--- config.mk ---
export PLATFORM = asap7
export DESIGN_NAME = alu_share_arbiter
export DESIGN_NICKNAME = d
export VERILOG_FILES = /design/src/rtl/alu_pkg.sv /design/src/rtl/rr_arb2.sv /design/src/rtl/alu_share_arbiter.sv
export SDC_FILE = /design/constraint.sdc
export NUM_CORES = 1
export LEC_CHECK = 0
export BUFFER_PORTS_ARGS = -buffer_cell BUFx2_ASAP7_75t_R
export CAP_MARGIN = 10
export CORE_ASPECT_RATIO = 1.2
export CORE_MARGIN = 2.5
export CORE_UTILIZATION = 54
export CORNER = WC
export CTS_CLUSTER_SIZE = 14
export DETAILED_ROUTE_END_ITERATION = 6
export PLACE_DENSITY = 0.84
export SETUP_SLACK_MARGIN = 2.0
export SKIP_CTS_REPAIR_TIMING = 1
export SYNTH_ARGS = -nofsm -noshare
export SYNTH_HDL_FRONTEND = slang
export SYNTH_SLANG_ARGS = --single-unit
--- constraint.sdc ---
# times in ps, capacitances in fF
create_clock -name clk -period 545 [get_ports clk]
set_input_delay 0 -clock clk [delete_from_list [all_inputs] [get_ports clk]]
set_output_delay 0 -clock clk [all_outputs]
set_load 2 [all_outputs]
--- src/rtl/alu_pkg.sv ---
// alu_pkg: opcodes, FSM states and carry-cleanup helper shared by the ALU arbiter
package alu_pkg;
  typedef enum logic [2:0] {
    ALU_ADD  = 3'b000,
    ALU_SUB  = 3'b001,
    ALU_XOR  = 3'b010,
    ALU_OR   = 3'b011,
    ALU_AND  = 3'b100,
    ALU_EQ   = 3'b101,
    ALU_NEQ  = 3'b110,
    ALU_PASS = 3'b111
  } alu_op_e;
  typedef enum logic [1:0] {S_IDLE, S_EXEC, S_RESP} state_e;
  function automatic logic carry_op(input logic [2:0] op);
    return op inside {ALU_ADD, ALU_SUB, ALU_PASS};
  endfunction
endpackage

--- src/rtl/rr_arb2.sv ---
// rr_arb2: combinational 2-way round-robin arbiter with optional fixed core0 priority
module rr_arb2 (
  input  logic [1:0] req_i,
  input  logic       last_i,
  input  logic       fixed_i,
  output logic [1:0] gnt_o,
  output logic       winner_o
);
  assign winner_o = &req_i ? (fixed_i ? 1'b0 : ~last_i) : req_i[1];
  assign gnt_o    = |req_i ? (winner_o ? 2'b10 : 2'b01) : 2'b00;
endmodule

--- src/rtl/alu_share_arbiter.sv ---
// alu_share_arbiter: shares one combinational ALU between two cores with req/ack and registered operands
module alu_share_arbiter
  import alu_pkg::*;
#(
  parameter int WIDTH      = 32,
  parameter int CTRL_W     = 3,
  parameter bit FIXED_PRIO = 1'b0
) (
  input  logic              clk,
  input  logic              rst_n,
  input  logic              req0_i,
  input  logic              req1_i,
  input  logic [WIDTH-1:0]  a0_i,
  input  logic [WIDTH-1:0]  b0_i,
  input  logic [WIDTH-1:0]  a1_i,
  input  logic [WIDTH-1:0]  b1_i,
  input  logic [CTRL_W-1:0] ctrl0_i,
  input  logic [CTRL_W-1:0] ctrl1_i,
  output logic              ack0_o,
  output logic              ack1_o,
  output logic              rsp_valid0_o,
  output logic              rsp_valid1_o,
  output logic [WIDTH-1:0]  rsp_data0_o,
  output logic [WIDTH-1:0]  rsp_data1_o,
  output logic              rsp_cout0_o,
  output logic              rsp_cout1_o,
  output logic [WIDTH-1:0]  alu_a_o,
  output logic [WIDTH-1:0]  alu_b_o,
  output logic [CTRL_W-1:0] alu_ctrl_o,
  input  logic [WIDTH-1:0]  alu_c_i,
  input  logic              alu_cout_i
);
  state_e state_q, state_d;
  logic last_q, last_d, owner_q, owner_d;
  logic [WIDTH-1:0] alu_a_q, alu_a_d, alu_b_q, alu_b_d;
  logic [CTRL_W-1:0] alu_ctrl_q, alu_ctrl_d;
  logic [WIDTH-1:0] rsp_data0_q, rsp_data0_d, rsp_data1_q, rsp_data1_d;
  logic rsp_cout0_q, rsp_cout0_d, rsp_cout1_q, rsp_cout1_d;
  logic [1:0] gnt;
  logic winner, take, cap, cout_clean;
  rr_arb2 u_arb (
    .req_i   ({req1_i, req0_i}),
    .last_i  (last_q),
    .fixed_i (FIXED_PRIO),
    .gnt_o   (gnt),
    .winner_o(winner)
  );
  always_comb begin
    take        = (state_q != S_EXEC) && (req0_i || req1_i);
    cap         = state_q == S_EXEC;
    cout_clean  = carry_op(3'(alu_ctrl_q)) ? alu_cout_i : 1'b0;
    state_d     = take ? S_EXEC : (cap ? S_RESP : S_IDLE);
    last_d      = take ? winner : last_q;
    owner_d     = take ? winner : owner_q;
    alu_a_d     = take ? (winner ? a1_i : a0_i) : alu_a_q;
    alu_b_d     = take ? (winner ? b1_i : b0_i) : alu_b_q;
    alu_ctrl_d  = take ? (winner ? ctrl1_i : ctrl0_i) : alu_ctrl_q;
    rsp_data0_d = (cap && !owner_q) ? alu_c_i : rsp_data0_q;
    rsp_cout0_d = (cap && !owner_q) ? cout_clean : rsp_cout0_q;
    rsp_data1_d = (cap && owner_q) ? alu_c_i : rsp_data1_q;
    rsp_cout1_d = (cap && owner_q) ? cout_clean : rsp_cout1_q;
  end
  // ack is suppressed during reset so a core never sees an accept that gets discarded
  always_ff @(posedge clk) begin
    if (!rst_n) begin
      state_q     <= S_IDLE;
      last_q      <= 1'b1;
      owner_q     <= 1'b0;
      alu_a_q     <= '0;
      alu_b_q     <= '0;
      alu_ctrl_q  <= CTRL_W'(ALU_PASS);
      rsp_data0_q <= '0;
      rsp_data1_q <= '0;
      rsp_cout0_q <= 1'b0;
      rsp_cout1_q <= 1'b0;
    end else begin
      state_q     <= state_d;
      last_q      <= last_d;
      owner_q     <= owner_d;
      alu_a_q     <= alu_a_d;
      alu_b_q     <= alu_b_d;
      alu_ctrl_q  <= alu_ctrl_d;
      rsp_data0_q <= rsp_data0_d;
      rsp_data1_q <= rsp_data1_d;
      rsp_cout0_q <= rsp_cout0_d;
      rsp_cout1_q <= rsp_cout1_d;
    end
  end
  assign ack0_o       = rst_n && take && gnt[0];
  assign ack1_o       = rst_n && take && gnt[1];
  assign rsp_valid0_o = (state_q == S_RESP) && !owner_q;
  assign rsp_valid1_o = (state_q == S_RESP) && owner_q;
  assign rsp_data0_o  = rsp_data0_q;
  assign rsp_data1_o  = rsp_data1_q;
  assign rsp_cout0_o  = rsp_cout0_q;
  assign rsp_cout1_o  = rsp_cout1_q;
  assign alu_a_o      = alu_a_q;
  assign alu_b_o      = alu_b_q;
  assign alu_ctrl_o   = alu_ctrl_q;
endmodule
==> flow_summary.toml, run 1 <==
[timing]
fin_worst_skew_ps = 6.64
fin_tns_setup_ps = 0
min_period_ps = 482
max_clock_freq_ghz = 2.08
relSlewSlack = 0.290
setup_viol = 0
rsz0062_at_grt = "false"
slew_viol_final = 0
tightest_slew_ps = 227
period_share = 0.884
hold_violations = 78
hold_slack_ps = -61.1

[clock_tree]
cts_sinks = 137
cts_inserted_buffers = 17
clockRootBuffer = "BUFx4"
cts_tree = "done"
cts.clk_slew.worst_paths_ps = 24
htreeDepth = 4
clock_path_buffers = 2
clk_latency_ps = 121

[critical_path]
worstPathRequired_ps = 545
worstPathMaxFanout = 72
cp-start-kind = "flop"
crit_type = "reg2out"
endpoint_kind = "output pin"
arrival_ps = 482
r2r_cells = 6

[status]
status = "finished with violations"
violations = "hold timing"

[layout]
antenna_cells = 0
synthToLayoutAreaGrowth_pct = 35.1
stdcell_area_um2 = 134
final_nets = 1354
drive_gt1_frac = 0.696
final_core_util = 0.745

[place]
dpl_cell_area_um2 = 112
numPortBuffers = 307
dp_hpwl_um = 2110
gp_congestion = 0.563

[routing]
m2Wirelength_um = 909
drtIter0Drc = 367
viasPerCell = 6.84
finalWirelength_um = 3350
ant_nets = 0
drt_first_pass_iters = 4
highest_layer = "M7"
routed-wl-m3_um = 1470
drcViolationCount = 0
route.vias.total = 8917
wl_per_cell_um = 2.57
route.m4.wl_um = 632

[floorplan]
rows = 54
core_area_um2 = 180
initial_core_util = 0.551
io_pins = 308
die_h_um = 19.8
die_x_um = 17.4
dieArea_um2 = 344

[logic_synthesis]
yosys-top-cells-area = "DFFHQNx1, OA211x2, BUFx6f"
ys_seq_area_frac = 0.404
ys_ff_latch = 137
synthCells = 752
yosysWarningCount = 1
synth_top_area_frac = 0.404
synth_area_per_cell_um2 = 0.132
ys_types = 23
syn-num-nets = 923
synth_top_area_cell = "DFFHQNx1"
syn_area_um2 = 98.9

[global_routing]
grt_pass1_vias = 6921
grt_pass1_wl_um = 3870
grt_max_degree = 73
grt-ovfl-total = 0
grt_usage = 0.0905

[power]
leakage_nw = 1820
power.density_mw_per_mm2 = 5210
ir_worst_vdd_v = 0.00216

[hold_path]
hold_class = "in2reg"
hold_depth = 3

[flow_run]
drv_cap = 0
-- stage by stage --
step / setup WS (ps) / instances / power [mW]
final: 63.1 / 1304 / 0.697
after global routing: 41.9 / 1304 / 0.712
after CTS: 59.6 / 1086 / 0.664
after detailed placement: 148 / 1054 / 0.404
after global placement: 150 / 1054 / 0.403
after floorplan: 184 / 752 / 0.377
-- synth_stat cells, drive strengths merged --
cell type,number
DFFHQN,137
OAI22,1
OAI21,2
AOI22,4
BUF,125
AO21,66
AND3,7
NOR2,1
AND2,3
AO22,65
OR2,64
OR3,3
AOI21,3
INV,140
OA211,131
-- layout by cell type, fill, tap and decap left out --
cell	netlist	final
BUFx10	0	18
BUFx5	3	3
BUFx2	47	530
AO21x1	66	66
INVx3	1	3
OR3x2	2	2
INVx6	0	1
BUFx6f	64	1
BUFx24	0	3
BUFx3	10	4
AOI22x1	4	4
OA211x2	131	131
INVx5	0	4
AO22x1	5	5
NOR2x1	1	1
AO22x2	60	60
AOI21x1	3	3
OAI22x1	1	1
INVx2	0	1
AND3x1	7	7
BUFx4f	1	1
INVx1	139	138
AND2x2	3	3
OAI21x1	2	2
OR2x2	61	61
DFFHQNx1	137	136
OR3x1	1	1
DFFHQNx2	0	1
CKINVDCx5p33	0	1
BUFx4	0	1
OR2x4	3	3
-- layer usage --
metal / global-route usage / vias up
M3: 0.151 / 857
M1: - / 3347
M7: 0 / -
M2: 0.148 / 4494
M5: 0.0580 / 8
M4: 0.0991 / 205
M6: 0 / 6
-- area by class of cell --
cell class / count / area, um2
clock inverter: 8 / 0.991
multi-input combinational: 350 / 38.7
timing repair buffer: 537 / 39.4
clock buffer: 24 / 5.28
inverter: 140 / 6.17
fill: 751 / 45.8
tap: 108 / 3.15
sequential: 137 / 40.0
-- flip-flops by register name (all words and copies together), names as in the netlist --
| register | flops |
|---|---|
| alu_ctrl_o | 3 |
| alu_b_o | 32 |
| rsp_cout0_o | 1 |
| last_q | 1 |
| rsp_data0_o | 32 |
| rsp_cout1_o | 1 |
| owner_q | 1 |
| rsp_data1_o | 32 |
| state_q | 2 |
| alu_a_o | 32 |
-- worst paths after layout --
kind	slack, ps	endpoint	from
hold reg to reg	100	alu_b_o[13]	alu_b_o[13]
setup reg to reg	82	alu_b_o[15]	last_q
hold / removal	-61	alu_a_o[17]	a0_i[17]
setup / recovery	63	ack1_o	state_q[1]
-- critical path, cell delays in order, from the launching register on --
cell,delay [ps]
DFFHQNx1,95
INVx3,24
OAI22x1,27
NOR2x1,25
BUFx5,85
AND2x2,61
BUFx2,37
-- kinds of logic (layout without fill, tap and decap cells) --
logic type             count (synthesis)  after routing  share of synthesized area
AOI/OAI and AO/OA                    272            272                      0.321
buffers and inverters                265            709                      0.205
DFF                                  137            137                      0.404
and+or+nand+nor                       78             78                     0.0702
-- where the power goes --
part | total (mW) | internal, mW | switching, mW | leakage [nW]
clock network | 0.267 | 0.167 | 0.0995 | 124
logic | 0.162 | 0.0868 | 0.0736 | 1320
registers | 0.268 | 0.261 | 0.00650 | 373
Power figures use the tool's default switching activity.
==> run 2: changes to the inputs <==
--- a/config.mk
+++ b/config.mk
@@ -9,13 +9,15 @@
 export CAP_MARGIN = 10
 export CORE_ASPECT_RATIO = 1.2
 export CORE_MARGIN = 2.5
-export CORE_UTILIZATION = 54
+export CORE_UTILIZATION = 44
 export CORNER = WC
 export CTS_CLUSTER_SIZE = 14
 export DETAILED_ROUTE_END_ITERATION = 6
-export PLACE_DENSITY = 0.84
+export PLACE_DENSITY = 0.71
 export SETUP_SLACK_MARGIN = 2.0
 export SKIP_CTS_REPAIR_TIMING = 1
 export SYNTH_ARGS = -nofsm -noshare
 export SYNTH_HDL_FRONTEND = slang
+export SYNTH_HIERARCHICAL = 1
+export SYNTH_MINIMUM_KEEP_SIZE = 0
 export SYNTH_SLANG_ARGS = --single-unit
==> run 2 against run 1 <==
The flow still finishes with violations (hold timing). Total power shrank 4.7%. Cell area up 0.64%. Synthesized cell count is 8.6% higher. Sequential share of layout area decreased by 0.20 points.
==> flow_summary.toml, run 2 <==
[status]
status = "finished with violations"
violations = "hold timing"

[routing]
ant_nets = 0
route.m4.wl_um = 575
wl_per_cell_um = 2.11
drtIter0Drc = 176
route.vias.total = 8459
viasPerCell = 6.07
routed-wl-m3_um = 1220
drcViolationCount = 0
drt_first_pass_iters = 4
finalWirelength_um = 2940
m2Wirelength_um = 931

[hold_path]
hold_class = "in2reg"

[place]
dp_hpwl_um = 2100
dp.cells = 1129
gp_congestion = 0.537
numPortBuffers = 307

[timing]
slew_viol_final = 0
min_period_ps = 499
fin_tns_setup_ps = 0
hold_slack_ps = -65.2
period_share = 0.915
hold_violations = 48
setup_viol = 0
rsz0062_at_grt = "false"
fin_worst_skew_ps = 8.41
relSlewSlack = 0.0911
max_clock_freq_ghz = 2.01
tightest_slew_ps = 291

[floorplan]
core_area_um2 = 214
rows = 59
die_h_um = 21.2
die_x_um = 18.5
dieArea_um2 = 393
io_pins = 308
initial_core_util = 0.450

[clock_tree]
cts_inserted_buffers = 17
cts.clk_slew.worst_paths_ps = 25
clk_latency_ps = 122
htreeDepth = 4
cts_sinks = 137
cts_tree = "done"
clock_path_buffers = 2
clockRootBuffer = "BUFx4"

[critical_path]
crit_path_top_delay_cell = "BUFx3"
worstPathRequired_ps = 545
cp-start-kind = "flop"
crit_type = "reg2out"
endpoint_kind = "output pin"
path_cells = "INVx1 > OR2x2 > AOI21x1 > BUFx3 > AND2x2 > BUFx2"
critical-path-max-stage-delay_ps = 110
worstPathMaxFanout = 69
arrival_ps = 499

[power]
leakage_nw = 1860
switching_share = 0.258
p_int_mw = 0.491
ir_worst_vdd_v = 0.00226
power_frac_seq = 0.406
power.density_mw_per_mm2 = 4930
p_comb_frac = 0.229
p_switching_mw = 0.171
clock_power_share = 0.365

[layout]
synthToLayoutAreaGrowth_pct = 39.5
final_common_cell = "BUFx2"
n_fill_cell = 1126
instances_no_fill = 1394
final_nets = 1436
layout_common_cells = "BUFx2, INVx1, DFFHQNx1"
antenna_cells = 0
drive_gt1_frac = 0.570
final_core_util = 0.628

[logic_synthesis]
synth_area_per_cell_um2 = 0.118
syn-num-nets = 988
ys_ff_latch = 137
synth_top_cells_by_count = "INVx1, DFFHQNx1, AO21x1"
ys_seq_area_frac = 0.414
yosysMostFrequentCell = "INVx1"
yosysWarningCount = 33
yosys-top-cells-area = "DFFHQNx1, AO21x1, OA211x2"
synth_top_area_frac = 0.414
async_reset_ff_frac = 0
syn_area_um2 = 96.4
synth_top_area_cell = "DFFHQNx1"
ys_types = 24
synth_flop_cell = "DFFHQNx1"
synthCells = 817

[global_routing]
grt_pass1_wl_um = 3950
grt_usage = 0.0801
grt_pass1_vias = 6844
grt-ovfl-total = 0
grt_max_degree = 91

[flow_run]
drv_cap = 0
[run 2: cell count changes after synthesis, sizes merged, moves of 62 or more]
| cell | before | now |
|---|---|---|
| AO21 | 66 | 131 |
| OR2 | 64 | 2 |
| AND2 | 3 | 69 |
| OA211 | 131 | 64 |
| AO22 | 65 | 0 |
| NAND2 | 0 | 65 |
[run 2: metrics by stage]
| step | hold WS (ps) | setup slack [ps] | total power, mW | cell area (um2) |
|---|---|---|---|---|
| finish | -65.2 | 46.3 | 0.664 | 135 |
| global route | -69.4 | 20.5 | 0.682 | 135 |
| CTS | -75.4 | 41.0 | 0.642 | 117 |
| detailed placement | 58.0 | 119 | 0.403 | 112 |
| global placement | 57.9 | 124 | 0.402 | 112 |
| floorplan | 39.3 | 168 | 0.371 | 96.4 |
[run 2: area by class of cell]
class                   count  area [um2]  share of cell area
clock buffers              23        4.74              0.0352
clock inverters             7       0.627             0.00466
well taps                 118        3.44              0.0256
tie cells                   1      0.0437            0.000325
multi-input cells         414        38.7               0.288
flip-flops and latches    137        39.9               0.297
inverters                 141        6.24              0.0464
repair buffers            553        40.8               0.303
[run 2: path summary, 6_finish.rpt]
kind,start,to,slack [ps],cells past startpoint
worst max-delay path,last_q,ack1_o,46,6
worst min-delay path,b0_i[7],alu_b_o[7],-65,3
worst max register to register,last_q,alu_a_o[16],64,9
worst min register to register,owner_q,owner_q,94,1
[run 2: cell families after synthesis]
family | after synthesis | synth area share
buffers and inverters | 265 | 0.184
other | 1 | 0.000454
and+or+nand+nor | 208 | 0.190
DFF | 137 | 0.414
AOI/OAI and AO/OA | 206 | 0.211
[run 2: worst max-delay path, delay by kind of cell (launching register included)]
family / cells / cell delay (ps)
AOI/OAI and AO/OA: 1 / 29
DFF: 1 / 74
buffers and inverters: 3 / 160
and+or+nand+nor: 2 / 97
[run 2: layer usage]
layer / part of all wire / vias up / global-route usage
M1: - / 3445 / -
M5: 0.073 / 4 / 0.0412
M2: 0.32 / 4225 / 0.144
M4: 0.20 / 172 / 0.0870
M7: 0 / - / 0
M3: 0.41 / 611 / 0.131
M6: 0 / 2 / 0
[run 2: power by group through the flow]
stage | clock network [mW] | registers (mW) | logic (mW)
floorplan | 0 | 0.276 | 0.0955
global placement | 0 | 0.276 | 0.126
detailed placement | 0 | 0.276 | 0.127
CTS | 0.245 | 0.269 | 0.127
global route | 0.252 | 0.270 | 0.160
finish | 0.242 | 0.269 | 0.152
==> run 3: changes to the inputs <==
--- a/config.mk
+++ b/config.mk
@@ -13,8 +13,8 @@
 export CORNER = WC
 export CTS_CLUSTER_SIZE = 14
 export DETAILED_ROUTE_END_ITERATION = 6
-export PLACE_DENSITY = 0.71
-export SETUP_SLACK_MARGIN = 2.0
+export HOLD_SLACK_MARGIN = 12.0
+export PLACE_DENSITY = 0.78
 export SKIP_CTS_REPAIR_TIMING = 1
 export SYNTH_ARGS = -nofsm -noshare
 export SYNTH_HDL_FRONTEND = slang
==> run 3 against run 2 <==
The run still ends with hold timing unresolved. Sequential cell count did not move. Global-route usage barely moved. Register-to-register slack got worse by 48 ps. Clock skew fell by 1.1 ps. Critical path depth rose by 2. Die area did not move. Hold slack got worse by 0.43 ps. First-iteration DRC count rose by 28%. Sequential power barely moved. Critical path type is now reg2reg. Utilization barely moved.
==> flow_summary.toml, run 3 (same netlist as run 2, synthesis figures left out) <==
[status]
status = "finished with violations"
violations = "hold timing"

[global_routing]
grt-ovfl-total = 0
grt_pass1_vias = 6994
grt_usage = 0.0800
grt_pass1_wl_um = 3940
grt_max_degree = 94

[routing]
drcViolationCount = 0
drt_first_pass_iters = 4
wl_per_cell_um = 2.18
ant_nets = 0
drtIter0Drc = 226
route.vias.total = 8668
finalWirelength_um = 3040
viasPerCell = 6.22

[layout]
synthToLayoutAreaGrowth_pct = 39.5
n_fill_cell = 1064
drive_gt1_frac = 0.569
final_core_util = 0.628
instances_no_fill = 1393
final_nets = 1433
layout_common_cells = "BUFx2, INVx1, DFFHQNx1"
final_common_cell = "BUFx2"
antenna_cells = 0

[place]
dp_hpwl_um = 2090
numPortBuffers = 307
gp_congestion = 0.563
dp.cells = 1128

[timing]
setup_viol = 0
rsz0062_at_grt = "false"
period_share = 0.972
max_clock_freq_ghz = 1.89
hold_violations = 60
slew_viol_final = 0
min_period_ps = 530
fin_worst_skew_ps = 7.32
tightest_slew_ps = 272
relSlewSlack = 0.150
hold_slack_ps = -65.6

[critical_path]
worstPathMaxFanout = 68
endpoint_kind = "flop"
crit_type = "reg2reg"
worstPathRequired_ps = 660
arrival_ps = 645
cp-start-kind = "flop"

[clock_tree]
clock_path_buffers = 2
cts_sinks = 137
clockRootBuffer = "BUFx4"
cts_inserted_buffers = 17
htreeDepth = 4
clk_latency_ps = 122
cts.clk_slew.worst_paths_ps = 24
cts_tree = "done"

[floorplan]
die_h_um = 21.2
core_area_um2 = 214
dieArea_um2 = 393
rows = 59
initial_core_util = 0.450
die_x_um = 18.5
io_pins = 308

[hold_path]
hold_class = "in2reg"

[power]
leakage_nw = 1860
ir_worst_vdd_v = 0.00176
finalPower_mw = 0.674
power.density_mw_per_mm2 = 5010

[flow_run]
drv_cap = 0
[run 3: path summary, 6_finish.rpt]
path         startpoint          to  slack [ps]  depth (start not counted)
min             b0_i[4]  alu_b_o[4]         -66                          3
min reg2reg     owner_q     owner_q          94                          1
max reg2reg      last_q  alu_b_o[8]          15                          8
max              last_q  alu_b_o[8]          15                          8
[run 3: cell type report]
| cell class | instances | area, um2 | area share |
|---|---|---|---|
| clock buffers | 26 | 5.15 | 0.0383 |
| inverters | 141 | 6.25 | 0.0465 |
| repair buffers | 550 | 40.4 | 0.300 |
| flip-flops and latches | 137 | 39.9 | 0.297 |
| well taps | 118 | 3.44 | 0.0256 |
| tie cells | 1 | 0.0437 | 0.000325 |
| multi-input cells | 414 | 38.7 | 0.288 |
| clock inverters | 6 | 0.539 | 0.00401 |
[run 3: through the flow]
step	TNS, ps	setup WS, ps	instance area, um2
final	0	15.5	135
after global routing	0	3.72	135
after CTS	-7.78	-7.78	118
after detailed placement	0	86.6	112
after floorplan	0	168	96.4
after global placement	0	91.3	112
[run 3: power by group]
| group | total, mW | switching [mW] | internal, mW |
|---|---|---|---|
| registers | 0.269 | 0.00833 | 0.261 |
| logic | 0.151 | 0.0685 | 0.0811 |
| clock network | 0.254 | 0.0966 | 0.157 |
| total | 0.674 | 0.173 | 0.499 |
[run 3: critical path, cell delays in order, from the launching register on]
cell	delay [ps]
DFFHQNx1	74
INVx1	18
OR2x2	39
AOI21x1	81
INVx3	130
AO21x1	65
BUFx2	30
AO21x1	30
BUFx2	29
[run 3: metal layers]
metal,share of wire,routed length [um],up-vias,GRT usage
M1,-,-,3441,-
M4,0.19,562,174,0.0856
M5,0.075,227,0,0.0455
M7,0,0,-,0
M2,0.31,950,4367,0.143
M6,0,0,0,0
M3,0.43,1300,686,0.129
